$ cat config.mk
export PLATFORM = asap7
export DESIGN_NAME = pipe_ctrl_flat
export DESIGN_NICKNAME = d
export VERILOG_FILES = /design/src/rtl/pipe_ctrl_pkg.sv /design/src/rtl/pipe_ctrl_if.sv /design/src/rtl/pipe_ctrl_md_sequencer.sv /design/src/rtl/pipe_ctrl.sv /design/src/flat_wrapper.sv
export SDC_FILE = /design/constraint.sdc
export NUM_CORES = 1
export LEC_CHECK = 0
export BUFFER_PORTS_ARGS = -buffer_cell BUFx2_ASAP7_75t_R
export CORE_UTILIZATION = 45
export CORNER = WC
export CTS_CLUSTER_SIZE = 20
export DETAILED_ROUTE_END_ITERATION = 10
export PLACE_DENSITY_LB_ADDON = 0.05
export SLEW_MARGIN = 20
export SYNTH_ARGS = -nofsm -noshare
export SYNTH_HDL_FRONTEND = slang
export SYNTH_HIERARCHICAL = 1
export SYNTH_MINIMUM_KEEP_SIZE = 0
export SYNTH_SLANG_ARGS = --single-unit
export TNS_END_PERCENT = 10
$ cat constraint.sdc
# times in ps, capacitances in fF
create_clock -name clk -period 650 [get_ports clk]
set_input_delay 162.5 -clock clk [delete_from_list [all_inputs] [get_ports clk]]
set_output_delay 162.5 -clock clk [all_outputs]
set_load 2 [all_outputs]
$ cat src/rtl/pipe_ctrl_pkg.sv
// Shared types and latencies for the pipeline hazard controller.
// Holds the mult/div latencies, the md state enum and the stall-cause encoding.
package pipe_ctrl_pkg;

    localparam int MUL_LAT = 5;
    localparam int DIV_LAT = 32;

    typedef enum logic [0:0] {
        MD_IDLE = 1'b0,
        MD_RUN  = 1'b1
    } md_state_t;

    typedef enum logic [2:0] {
        CAUSE_NONE     = 3'd0,
        CAUSE_LOAD_USE = 3'd1,
        CAUSE_MD_STALL = 3'd2,
        CAUSE_BRANCH   = 3'd3,
        CAUSE_FREEZE   = 3'd4
    } cause_t;

    // A frozen pipeline outranks everything; a taken branch squashes the
    // wrong-path ID instruction, so its hazards are irrelevant.
    function automatic cause_t decode_cause(input logic freeze,
                                            input logic branch,
                                            input logic md_stall,
                                            input logic load_use);
        if (freeze)        return CAUSE_FREEZE;
        else if (branch)   return CAUSE_BRANCH;
        else if (md_stall) return CAUSE_MD_STALL;
        else if (load_use) return CAUSE_LOAD_USE;
        else               return CAUSE_NONE;
    endfunction

endpackage

$ cat src/rtl/pipe_ctrl_if.sv
// Bundle of hazard inputs from the pipeline and the control outputs back to it.
// master drives the hazard inputs (pipeline side); slave is the controller.
interface pipe_ctrl_if;

    logic        idex_memread;
    logic [4:0]  idex_rt;
    logic [4:0]  ifid_rs;
    logic [4:0]  ifid_rt;
    logic        ifid_md_use;
    logic        branch_taken;
    logic        md_start;
    logic        md_op;
    logic        dmem_req;
    logic        dmem_ready;

    logic        pc_wr;
    logic        ifid_wr;
    logic        idex_wr;
    logic        exmem_wr;
    logic        memwb_wr;
    logic        ifid_flush;
    logic        idex_flush;
    logic        md_busy;
    logic        md_done;
    logic [15:0] stall_cnt;
    logic [15:0] flush_cnt;

    modport master (
        output idex_memread, idex_rt, ifid_rs, ifid_rt, ifid_md_use,
               branch_taken, md_start, md_op, dmem_req, dmem_ready,
        input  pc_wr, ifid_wr, idex_wr, exmem_wr, memwb_wr,
               ifid_flush, idex_flush, md_busy, md_done, stall_cnt, flush_cnt
    );

    modport slave (
        input  idex_memread, idex_rt, ifid_rs, ifid_rt, ifid_md_use,
               branch_taken, md_start, md_op, dmem_req, dmem_ready,
        output pc_wr, ifid_wr, idex_wr, exmem_wr, memwb_wr,
               ifid_flush, idex_flush, md_busy, md_done, stall_cnt, flush_cnt
    );

endinterface

$ cat src/rtl/pipe_ctrl_md_sequencer.sv
// Mult/div occupancy tracker: busy for MUL_LAT or DIV_LAT cycles, done strobe on the last.
// Start is accepted only from idle and not while frozen; the count keeps running through freezes.
module md_sequencer
    import pipe_ctrl_pkg::*;
(
    input  logic clk,
    input  logic rst,
    input  logic md_start,
    input  logic md_op,
    input  logic freeze,
    output logic md_busy,
    output logic md_done
);

    md_state_t  state_q, state_d;
    logic [4:0] md_cnt_q, md_cnt_d;

    always_comb begin
        state_d  = state_q;
        md_cnt_d = md_cnt_q;
        case (state_q)
            MD_IDLE: begin
                if (md_start && !freeze) begin
                    state_d  = MD_RUN;
                    md_cnt_d = md_op ? 5'(DIV_LAT - 1) : 5'(MUL_LAT - 1);
                end
            end
            MD_RUN: begin
                // md_start here is ignored, including on the done cycle.
                if (md_cnt_q == 5'd0) state_d  = MD_IDLE;
                else                  md_cnt_d = md_cnt_q - 5'd1;
            end
            default: begin
                state_d  = MD_IDLE;
                md_cnt_d = 5'd0;
            end
        endcase
    end

    always_ff @(posedge clk or posedge rst) begin
        if (rst) begin
            state_q  <= MD_IDLE;
            md_cnt_q <= 5'd0;
        end else begin
            state_q  <= state_d;
            md_cnt_q <= md_cnt_d;
        end
    end

    assign md_busy = (state_q == MD_RUN);
    assign md_done = md_busy && (md_cnt_q == 5'd0);

endmodule

$ cat src/rtl/pipe_ctrl.sv
// Pipeline hazard controller: same-cycle stall/flush decode plus md sequencer and perf counters.
// Write enables and flushes are combinational; only the md FSM and counters are registered.
module pipe_ctrl
    import pipe_ctrl_pkg::*;
(
    input  logic       clk,
    input  logic       rst,
    pipe_ctrl_if.slave ctrl
);

    logic   freeze;
    logic   md_stall;
    logic   load_use;
    logic   md_busy;
    logic   md_done;
    cause_t cause;

    logic [15:0] stall_cnt_q, stall_cnt_d;
    logic [15:0] flush_cnt_q, flush_cnt_d;

    assign freeze   = ctrl.dmem_req && !ctrl.dmem_ready;
    assign md_stall = md_busy && ctrl.ifid_md_use;
    assign load_use = ctrl.idex_memread && (ctrl.idex_rt != 5'd0) &&
                      ((ctrl.idex_rt == ctrl.ifid_rs) || (ctrl.idex_rt == ctrl.ifid_rt));
    assign cause    = decode_cause(freeze, ctrl.branch_taken, md_stall, load_use);

    md_sequencer u_md_seq (
        .clk      (clk),
        .rst      (rst),
        .md_start (ctrl.md_start),
        .md_op    (ctrl.md_op),
        .freeze   (freeze),
        .md_busy  (md_busy),
        .md_done  (md_done)
    );

    always_comb begin
        ctrl.pc_wr      = 1'b1;
        ctrl.ifid_wr    = 1'b1;
        ctrl.idex_wr    = 1'b1;
        ctrl.exmem_wr   = 1'b1;
        ctrl.memwb_wr   = 1'b1;
        ctrl.ifid_flush = 1'b0;
        ctrl.idex_flush = 1'b0;
        case (cause)
            CAUSE_FREEZE: begin
                ctrl.pc_wr    = 1'b0;
                ctrl.ifid_wr  = 1'b0;
                ctrl.idex_wr  = 1'b0;
                ctrl.exmem_wr = 1'b0;
                ctrl.memwb_wr = 1'b0;
            end
            CAUSE_BRANCH: begin
                ctrl.ifid_flush = 1'b1;
                ctrl.idex_flush = 1'b1;
            end
            CAUSE_MD_STALL, CAUSE_LOAD_USE: begin
                ctrl.pc_wr      = 1'b0;
                ctrl.ifid_wr    = 1'b0;
                ctrl.idex_flush = 1'b1;
            end
            default: ;
        endcase
        // Reset holds every stage and keeps bubbles flowing into IF/ID and ID/EX.
        if (rst) begin
            ctrl.pc_wr      = 1'b0;
            ctrl.ifid_wr    = 1'b0;
            ctrl.idex_wr    = 1'b0;
            ctrl.exmem_wr   = 1'b0;
            ctrl.memwb_wr   = 1'b0;
            ctrl.ifid_flush = 1'b1;
            ctrl.idex_flush = 1'b1;
        end
    end

    always_comb begin
        stall_cnt_d = stall_cnt_q;
        flush_cnt_d = flush_cnt_q;
        if ((cause == CAUSE_FREEZE || cause == CAUSE_MD_STALL || cause == CAUSE_LOAD_USE) &&
            stall_cnt_q != 16'hFFFF)
            stall_cnt_d = stall_cnt_q + 16'd1;
        if (cause == CAUSE_BRANCH && flush_cnt_q != 16'hFFFF)
            flush_cnt_d = flush_cnt_q + 16'd1;
    end

    always_ff @(posedge clk or posedge rst) begin
        if (rst) begin
            stall_cnt_q <= 16'd0;
            flush_cnt_q <= 16'd0;
        end else begin
            stall_cnt_q <= stall_cnt_d;
            flush_cnt_q <= flush_cnt_d;
        end
    end

    assign ctrl.md_busy   = md_busy;
    assign ctrl.md_done   = md_done;
    assign ctrl.stall_cnt = stall_cnt_q;
    assign ctrl.flush_cnt = flush_cnt_q;

endmodule

$ cat src/flat_wrapper.sv
// flat-port wrapper written by rule: the top's interface ports become plain ports
module pipe_ctrl_flat import pipe_ctrl_pkg::*;
  (clk, rst, ctrl_idex_memread, ctrl_idex_rt, ctrl_ifid_rs, ctrl_ifid_rt, ctrl_ifid_md_use, ctrl_branch_taken, ctrl_md_start, ctrl_md_op, ctrl_dmem_req, ctrl_dmem_ready, ctrl_pc_wr, ctrl_ifid_wr, ctrl_idex_wr, ctrl_exmem_wr, ctrl_memwb_wr, ctrl_ifid_flush, ctrl_idex_flush, ctrl_md_busy, ctrl_md_done, ctrl_stall_cnt, ctrl_flush_cnt);
  pipe_ctrl_if ctrl_i ();
  input  logic clk;
  input  logic rst;
  input wire logic [$bits(ctrl_i.idex_memread)-1:0] ctrl_idex_memread;
  input wire logic [$bits(ctrl_i.idex_rt)-1:0] ctrl_idex_rt;
  input wire logic [$bits(ctrl_i.ifid_rs)-1:0] ctrl_ifid_rs;
  input wire logic [$bits(ctrl_i.ifid_rt)-1:0] ctrl_ifid_rt;
  input wire logic [$bits(ctrl_i.ifid_md_use)-1:0] ctrl_ifid_md_use;
  input wire logic [$bits(ctrl_i.branch_taken)-1:0] ctrl_branch_taken;
  input wire logic [$bits(ctrl_i.md_start)-1:0] ctrl_md_start;
  input wire logic [$bits(ctrl_i.md_op)-1:0] ctrl_md_op;
  input wire logic [$bits(ctrl_i.dmem_req)-1:0] ctrl_dmem_req;
  input wire logic [$bits(ctrl_i.dmem_ready)-1:0] ctrl_dmem_ready;
  output wire logic [$bits(ctrl_i.pc_wr)-1:0] ctrl_pc_wr;
  output wire logic [$bits(ctrl_i.ifid_wr)-1:0] ctrl_ifid_wr;
  output wire logic [$bits(ctrl_i.idex_wr)-1:0] ctrl_idex_wr;
  output wire logic [$bits(ctrl_i.exmem_wr)-1:0] ctrl_exmem_wr;
  output wire logic [$bits(ctrl_i.memwb_wr)-1:0] ctrl_memwb_wr;
  output wire logic [$bits(ctrl_i.ifid_flush)-1:0] ctrl_ifid_flush;
  output wire logic [$bits(ctrl_i.idex_flush)-1:0] ctrl_idex_flush;
  output wire logic [$bits(ctrl_i.md_busy)-1:0] ctrl_md_busy;
  output wire logic [$bits(ctrl_i.md_done)-1:0] ctrl_md_done;
  output wire logic [$bits(ctrl_i.stall_cnt)-1:0] ctrl_stall_cnt;
  output wire logic [$bits(ctrl_i.flush_cnt)-1:0] ctrl_flush_cnt;
  assign ctrl_i.idex_memread = ctrl_idex_memread;
  assign ctrl_i.idex_rt = ctrl_idex_rt;
  assign ctrl_i.ifid_rs = ctrl_ifid_rs;
  assign ctrl_i.ifid_rt = ctrl_ifid_rt;
  assign ctrl_i.ifid_md_use = ctrl_ifid_md_use;
  assign ctrl_i.branch_taken = ctrl_branch_taken;
  assign ctrl_i.md_start = ctrl_md_start;
  assign ctrl_i.md_op = ctrl_md_op;
  assign ctrl_i.dmem_req = ctrl_dmem_req;
  assign ctrl_i.dmem_ready = ctrl_dmem_ready;
  assign ctrl_pc_wr = ctrl_i.pc_wr;
  assign ctrl_ifid_wr = ctrl_i.ifid_wr;
  assign ctrl_idex_wr = ctrl_i.idex_wr;
  assign ctrl_exmem_wr = ctrl_i.exmem_wr;
  assign ctrl_memwb_wr = ctrl_i.memwb_wr;
  assign ctrl_ifid_flush = ctrl_i.ifid_flush;
  assign ctrl_idex_flush = ctrl_i.idex_flush;
  assign ctrl_md_busy = ctrl_i.md_busy;
  assign ctrl_md_done = ctrl_i.md_done;
  assign ctrl_stall_cnt = ctrl_i.stall_cnt;
  assign ctrl_flush_cnt = ctrl_i.flush_cnt;
  pipe_ctrl u_core (.clk(clk), .rst(rst), .ctrl(ctrl_i));
endmodule
==> results of run 1 <==
cell families after synthesis:
family                    after synthesis
xor gates and xnor gates               31
other                                   2
AOI/OAI and AO/OA                      33
buffers and inverters                  53
and+or+nand+nor                        74
DFF                                    38
state kept, by name, summed over array words and instances, names as in the netlist:
register,flops
u_core/ctrl.flush_cnt,16
u_core/u_md_seq/md_cnt_q,5
u_core/ctrl.stall_cnt,16
u_core/u_md_seq/md_busy,1
routing by layer:
| layer | routed length [um] | track usage (%) | part of all wire (%) | vias up |
|---|---|---|---|---|
| M4 | 47 | 2.61 | 7.7 | 52 |
| M6 | 0 | 0 | 0 | 0 |
| M1 | - | - | - | 913 |
| M7 | 0 | 0 | 0 | - |
| M2 | 213 | 13.5 | 35 | 1251 |
| M3 | 304 | 14.3 | 50 | 108 |
| M5 | 48 | 4.04 | 7.8 | 0 |
final cells by class:
type	count	area, um^2	area share [%]
multi-input combinational	138	16.0	38.3
sequential	38	14.4	34.6
timing repair buffer	67	4.90	11.8
inverter	46	2.08	5.01
tap	62	1.81	4.34
tie	38	1.66	3.99
clock buffer	7	0.744	1.79
clock inverter	1	0.0875	0.210
report_power, final:
group,total (mW),internal (mW),switching (mW)
logic,0.105,0.0544,0.0499
clock network,0.0342,0.0159,0.0183
registers,0.105,0.0823,0.0226
path summary, 6_finish.rpt:
check | startpoint | endpoint | slack (ps) | cells after the start
max | ctrl_idex_rt[4] | ctrl_pc_wr | 12 | 8
min | u_core/ctrl.flush_cnt[15] | u_core/ctrl.flush_cnt[15] | 87 | 1
max reg2reg | u_core/ctrl.stall_cnt[0] | u_core/ctrl.stall_cnt[3] | 101 | 6
min reg2reg | u_core/ctrl.flush_cnt[15] | u_core/ctrl.flush_cnt[15] | 87 | 1
max in group asynchronous | rst | u_core/ctrl.flush_cnt[14] | 415 | 3
min in group asynchronous | rst | u_core/u_md_seq/md_cnt_q[4] | 88 | 2
Yosys cell counts, drive strengths merged:
| master | number | share of area (%) |
|---|---|---|
| AOI21 | 8 | 2.8 |
| AND3 | 7 | 2.1 |
| OR5 | 10 | 3.5 |
| INV | 46 | 6.2 |
| OA22 | 1 | 0.44 |
| OAI21 | 7 | 2.5 |
| NOR2 | 12 | 3.2 |
| AND4 | 6 | 1.9 |
| OA21 | 2 | 0.61 |
| AO21 | 8 | 2.1 |
| AOI211 | 1 | 0.53 |
| AO32 | 1 | 0.35 |
| OR2 | 5 | 1.3 |
| BUF | 7 | 2.3 |
| XOR2 | 10 | 4.8 |
| OA211 | 4 | 1.4 |
| OR4 | 8 | 2.5 |
| AND2 | 9 | 2.4 |
| NAND2 | 8 | 2.1 |
| OR3 | 8 | 2.1 |
| NOR3 | 1 | 0.48 |
| TIEHI | 2 | 0.26 |
| AO221 | 1 | 0.44 |
| DFFASRHQN | 38 | 43 |
| XNOR2 | 21 | 10 |
repair_timing:
item,4_1_cts,5_1_grt
endpoints found under the hold margin,0,0
setup endpoints to repair,0,2
setup buffers,0,1
gates resized for setup,0,0
per-stage QoR:
step / hold slack (ps) / instances
after floorplan: 83.0 / 267
after global placement: 87.2 / 388
after detailed placement: 87.6 / 388
after CTS: 84.0 / 396
after global routing: 82.2 / 397
final: 86.7 / 397
==> results.json, run 1 <==
{
  "final_common_cell": "BUFx2",
  "grt_max_degree": 27,
  "final_nets": 358,
  "mostFrequentLayoutCells": "BUFx2, INVx1, DFFASRHQNx1, TIEHIx1, XNOR2x2",
  "fin_ws_ps": 12.5,
  "power.leakage_nw": 382,
  "cts_made_buffers": 5,
  "overflow": 0,
  "crit_type": "input port to primary output",
  "drt_iter0_drc": 46,
  "max_cap_violations": 0,
  "ys_ff_latch": 38,
  "core-area_um2": 71.4,
  "place_ws_ps": 8.78,
  "syn_inst": 231,
  "synth_comb_area_leader": "simple AND/OR/NAND/NOR gates",
  "die_w_um": 10.6,
  "finalHoldViolations": 0,
  "crit_buf_inv": 2,
  "root_buffer": "BUFx2",
  "avgSynthCellArea_um2": 0.144,
  "crit_chain": "BUFx2 -> XOR2x2 -> OR5x1 -> NAND2x1 -> AO32x1 -> AOI21x1 -> AND2x2 -> BUFx2",
  "synth_xor_xnor_area_share_pct": 15.2,
  "fin_crit_sh_pct": 98.1,
  "final.fill_count": 418,
  "post-dp-hpwl_um": 487,
  "synth.yosys.seq_area_share_pct": 43.3,
  "cts.clk_slew.worst_paths_ps": 54,
  "synth_fa_ha_area_share_pct": 0,
  "path_max_fanout": 3,
  "synth_compound_area_share_pct": 11.2,
  "period_minus_slack_ps": 638,
  "max_freq_ghz": 1.57,
  "crit_path_frequent_cell": "BUFx2",
  "n_antenna_cell": 0,
  "arrival_ps": 475,
  "rows": 31,
  "clk_latency_ps": 81,
  "synth-warning-count": 34,
  "drt_wl_total_um": 613,
  "grt_pass1_vias": 2317,
  "p_total_mw": 0.244,
  "max_stage_delay_ps": 74,
  "cts.sinks": 38,
  "portBuffers": 64,
  "drive_gt1_share_pct": 39.4,
  "synth_cell_type_count": 35,
  "status": "finished, final reports clean",
  "min_path_type": "flop to flop",
  "io-pin-count": 65,
  "placed_area_um2": 40.7,
  "die_h_um": 10.6,
  "wire_per_inst_um": 1.54,
  "drc": 0,
  "setup_tns_ps": 0,
  "drtAntennaViolNets": 0,
  "finalSetupViolations": 0,
  "hold_buffers": 0,
  "syn2layout_area_growth_pct": 25.2,
  "critPathTopFamily": "simple AND/OR/NAND/NOR gates",
  "relSlewSlack_pct": 44.2,
  "critPathRequiredTime_ps": 488,
  "finalClockSkew_ps": 9.34,
  "grt_pass1_wl_mm": 1.01,
  "via_count": 2324,
  "worst_pin_slew_ps": 179,
  "initial_core_util_pct": 46.6,
  "cts_max_level": 2,
  "cts_tree": "built",
  "dieArea_um2": 112,
  "drv_slew": 0,
  "clk_path_buf_depth": 2,
  "power.density_nw_per_um2": 5850,
  "cp_slowest_cell": "OR5x1",
  "routabilityCongestion": 0.523,
  "firstDrtPassIters": 3,
  "grt.total_usage_pct": 7.01,
  "startpoint_type": "input port",
  "ir_drop_mv": 1.27,
  "vias_per_cell": 5.85,
  "final_util_pct": 58.3,
  "synth_area_um2": 33.3,
  "synth_simple_gate_area_share_pct": 21.5,
  "rsz0062_at_grt": "false",
  "final_area_um2": 41.6,
  "crit_path_end_kind": "primary output"
}
Power figures use the tool's default switching activity.
==> run 2: changes to the inputs <==
- REMOVE_ABC_BUFFERS: unset -> 1
==> run 2 against run 1 <==
Routed wire length shrank 2.1%. Clock power hardly changed. Sequential share of layout area is 0.18 points lower. Global-route usage shrank 0.20 points. Via count is 0.86% higher. Largest power group unchanged.
==> results.json, run 2 (synthesis gave the netlist of run 1 again) <==
{
  "status": "finished, final reports clean",
  "critPathRequiredTime_ps": 488,
  "crit_type": "input port to primary output",
  "ir_drop_mv": 1.27,
  "max_freq_ghz": 1.56,
  "drt_iter0_drc": 32,
  "critPathTopFamily": "simple AND/OR/NAND/NOR gates",
  "root_buffer": "BUFx2",
  "io-pin-count": 65,
  "grt.total_usage_pct": 6.82,
  "routabilityCongestion": 0.512,
  "clk_latency_ps": 79,
  "final.fill_count": 427,
  "drtAntennaViolNets": 0,
  "hold_ws_ps": 87.8,
  "drv_slew": 0,
  "firstDrtPassIters": 2,
  "core-area_um2": 71.4,
  "wire_per_inst_um": 1.51,
  "p_total_mw": 0.244,
  "overflow": 0,
  "power.density_nw_per_um2": 5820,
  "setup_tns_ps": 0,
  "die_w_um": 10.6,
  "relSlewSlack_pct": 59.5,
  "startpoint_type": "input port",
  "crit_chain": "BUFx2 -> XOR2x2 -> OR5x1 -> NAND2x1 -> AO32x1 -> AOI21x1 -> AND2x2 -> BUFx6f",
  "drt_wl_total_um": 600,
  "arrival_ps": 480,
  "initial_core_util_pct": 46.6,
  "final_common_cell": "BUFx2",
  "path_max_fanout": 3,
  "drc": 0,
  "cts_tree": "built",
  "vias_per_cell": 5.89,
  "period_minus_slack_ps": 643,
  "drive_gt1_share_pct": 39.6,
  "worst_pin_slew_ps": 130,
  "n_antenna_cell": 0,
  "min_path_type": "flop to flop",
  "final_nets": 359,
  "rows": 31,
  "finalClockSkew_ps": 8.25,
  "die_h_um": 10.6,
  "comb_power_share_pct": 43.1,
  "grt_max_degree": 19,
  "power_frac_seq_pct": 43.0,
  "cts_made_buffers": 5,
  "finalSetupViolations": 0,
  "cp_slowest_cell": "OR5x1",
  "post-dp-hpwl_um": 489,
  "crit_path_end_kind": "primary output",
  "via_count": 2344,
  "p_sw_share_pct": 36.9,
  "grt_pass1_wl_um": 986,
  "cts_max_level": 2,
  "grt_pass1_vias": 2275,
  "mostFrequentLayoutCells": "BUFx2, INVx1, DFFASRHQNx1, TIEHIx1, XNOR2x2",
  "max_cap_violations": 0,
  "hold_buffers": 0,
  "cts.clk_slew.worst_paths_ps": 51,
  "portBuffers": 64,
  "crit_buf_inv": 2,
  "clk_path_buf_depth": 2,
  "p_sw_mw": 0.0899,
  "power.leakage_nw": 389,
  "max_stage_delay_ps": 76,
  "fin_crit_sh_pct": 98.9,
  "p_int_mw": 0.153,
  "finalHoldViolations": 0,
  "dieArea_um2": 112,
  "syn2layout_area_growth_pct": 25.8,
  "p_clk_share_pct": 13.9,
  "cts.sinks": 38
}
[run 2: changes by cell type in the layout (fill, tap and decap cells not counted), sizes merged]
cell and change:
BUF +2, INV -1
[run 2: final cells by class]
type	instances	area [um^2]	area share [%]
Multi-Input combinational cell	138	16.0	38.1
Sequential cell	38	14.4	34.4
Timing Repair Buffer	68	5.13	12.3
Clock buffer	8	0.816	1.95
Tap cell	62	1.81	4.32
Inverter	46	2.08	4.98
Tie cell	38	1.66	3.97
[run 2: power by group through the flow]
stage	sequential (mW)	clock, mW	combinational, mW
global route	0.107	0.0363	0.111
CTS	0.105	0.0344	0.106
finish	0.105	0.0340	0.105
floorplan	0.103	0	0.0784
detailed placement	0.107	0	0.105
global placement	0.106	0	0.105
[run 2: metal layers]
metal  GRT usage [%]  vias to the layer above  routed length, um  share of wire, %
M2              13.6                     1263                211                35
M5              3.93                        0                 50               8.3
M4              2.72                       51                 44               7.3
M6                 0                        0                  0                 0
M3              13.4                      116                294                49
M7                 0                        -                  0                 0
M1                 -                      914                  -                 -
[run 2: path summary, 6_finish.rpt]
path | start | to | slack [ps] | cells after the start
setup / recovery | ctrl_idex_rt[4] | ctrl_pc_wr | 7 | 8
hold / removal | u_core/ctrl.flush_cnt[15] | u_core/ctrl.flush_cnt[15] | 88 | 1
setup reg to reg | u_core/ctrl.stall_cnt[0] | u_core/ctrl.stall_cnt[3] | 97 | 6
hold reg to reg | u_core/ctrl.flush_cnt[15] | u_core/ctrl.flush_cnt[15] | 88 | 1
max in group asynchronous | rst | u_core/ctrl.flush_cnt[14] | 403 | 3
min in group asynchronous | rst | u_core/u_md_seq/md_cnt_q[0] | 90 | 2
[run 2: repair_timing]
| action | 4_1_cts | 5_1_grt |
|---|---|---|
| setup endpoints to repair | 0 | 2 |
| endpoints found under the hold margin | 0 | 0 |
| setup buffers | 0 | 2 |
| gates resized for setup | 0 | 6 |
[run 2: stage by stage]
stage	utilization (%)	instance area, um^2	worst slack [ps]	std cells
after floorplan	-	34.1	51.4	260
after global placement	57.0	40.7	8.39	388
after detailed placement	57.0	40.7	6.59	388
after CTS	58.2	41.5	6.57	396
after global routing	58.6	41.9	-0.213	398
final	58.6	41.9	7.38	398
==> run 3: changes to the inputs <==
- CORE_ASPECT_RATIO: unset -> 0.5
- SETUP_SLACK_MARGIN: unset -> 20.0
- SKIP_LAST_GASP: unset -> 1
==> run 3 against run 2 <==
Global-route usage barely moved. Critical path depth did not move. Cell count fell by 4.3%. Clock-buffer cell count fell by 2. Hold slack improved by 0.28 ps. Die area rose by 1.9%. Cell area rose by 0.49%. Sequential share of layout area fell by 0.17 points. Flip-flop and latch count did not move.
==> results.json, run 3 (synthesis gave the netlist of run 1 again) <==
{
  "critPathRequiredTime_ps": 488,
  "finalHoldViolations": 0,
  "rsz0062_at_grt": "true",
  "finalSetupViolations": 0,
  "hold_buffers": 0,
  "p_sw_share_pct": 36.6,
  "min_delay_path_depth": 1,
  "drv_slew": 0,
  "rows": 22,
  "hold_ws_ps": 88.0,
  "final_util_pct": 58.5,
  "initial_core_util_pct": 46.3,
  "dr.max_layer_used": "M5",
  "post-dp-hpwl_um": 490,
  "power_frac_seq_pct": 43.1,
  "cts.sinks": 38,
  "grt_pass1_vias": 2278,
  "route.m3.wl_um": 296,
  "drt_wl_total_um": 626,
  "p_sw_mw": 0.0889,
  "drc": 0,
  "vias_per_cell": 6.19,
  "cts_made_buffers": 5,
  "placed_area_um2": 40.3,
  "overflow": 0,
  "crit_path_end_kind": "primary output",
  "p_total_mw": 0.243,
  "cts_max_level": 2,
  "crit_type": "input port to primary output",
  "io-pin-count": 65,
  "final_common_cell": "BUFx2",
  "setup_tns_ps": 0,
  "finalClockSkew_ps": 4.29,
  "startpoint_type": "input port",
  "path_max_fanout": 2,
  "final_nets": 362,
  "drt_iter0_drc": 58,
  "fin_crit_sh_pct": 97.1,
  "wl_m4_um": 57,
  "mostFrequentLayoutCells": "BUFx2, INVx1, DFFASRHQNx1, TIEHIx1, XNOR2x2",
  "status": "finished, final reports clean",
  "wire_per_inst_um": 1.64,
  "cts_tree": "built",
  "final_area_um2": 42.1,
  "firstDrtPassIters": 3,
  "n_antenna_cell": 0,
  "power.leakage_nw": 407,
  "core-area_um2": 71.9,
  "m2_length_um": 244,
  "max_freq_ghz": 1.58,
  "min_path_type": "flop to flop",
  "max_cap_violations": 0,
  "die_h_um": 8.08,
  "worst_pin_slew_ps": 204,
  "drive_gt1_share_pct": 39.8,
  "p_clk_share_pct": 12.8,
  "ir_drop_mv": 2.12,
  "via_count": 2357,
  "power.density_nw_per_um2": 5770,
  "grt.total_usage_pct": 6.79,
  "portBuffers": 64,
  "drtAntennaViolNets": 0,
  "die_w_um": 14.2,
  "comb_power_share_pct": 44.1,
  "arrival_ps": 469,
  "cts.clk_slew.worst_paths_ps": 32,
  "clk_latency_ps": 78,
  "grt_max_degree": 31,
  "clk_path_buf_depth": 2,
  "routabilityCongestion": 0.596,
  "p_int_mw": 0.154,
  "period_minus_slack_ps": 631,
  "root_buffer": "BUFx4",
  "reg2reg_depth": 6,
  "grt_pass1_wl_mm": 1.02,
  "relSlewSlack_pct": 36.3,
  "final.fill_count": 423,
  "syn2layout_area_growth_pct": 26.4,
  "dieArea_um2": 114
}
run 3: what timing repair did:
item,4_1_cts,5_1_grt
setup buffers,3,1
resized for setup,10,18
setup endpoints to repair,2,3
pin swaps,7,10
run 3: worst paths after layout:
| check | startpoint | to | slack (ps) |
|---|---|---|---|
| setup reg to reg | u_core/ctrl.stall_cnt[0] | u_core/ctrl.stall_cnt[3] | 97 |
| max in group asynchronous | rst | u_core/ctrl.flush_cnt[10] | 418 |
| hold reg to reg | u_core/ctrl.flush_cnt[15] | u_core/ctrl.flush_cnt[15] | 88 |
| setup / recovery | ctrl_ifid_rs[4] | ctrl_idex_flush | 19 |
| hold / removal | u_core/ctrl.flush_cnt[15] | u_core/ctrl.flush_cnt[15] | 88 |
| min in group asynchronous | rst | u_core/ctrl.stall_cnt[9] | 92 |
run 3: worst max-delay path, cell delays in order:
cell,delay (ps)
BUFx3,22
XOR2x2,38
OR5x1,79
NAND2x1,29
AO32x1,49
BUFx3,33
AO21x1,27
BUFx3,28
run 3: area by class of cell:
type                    count  area (um^2)  area share [%]
clock buffers               6        0.685            1.63
inverters                  46         2.08            4.96
multi-input cells         138         16.0            37.9
flip-flops and latches     38         14.4            34.2
well taps                  44         1.28            3.05
tie cells                  38         1.66            3.95
repair buffers             71         5.99            14.2
run 3: power by group through the flow:
stage	Combinational, mW	Clock, mW	Sequential (mW)
global route	0.113	0.0332	0.107
finish	0.107	0.0310	0.105
detailed placement	0.106	0	0.106
floorplan	0.0784	0	0.103
global placement	0.105	0	0.106
CTS	0.107	0.0318	0.105
run 3: metal layers:
layer	up-vias	global-route usage, %
M7	-	0
M6	0	0
M5	0	2.29
M4	41	2.94
M3	125	12.8
M2	1273	15.4
M1	918	-
run 3: through the flow:
step                worst slack, ps  cells
floorplan                      51.4    260
global placement               11.9    371
detailed placement             8.47    371
CTS                            20.2    380
global route                   14.7    381
finish                         18.7    381
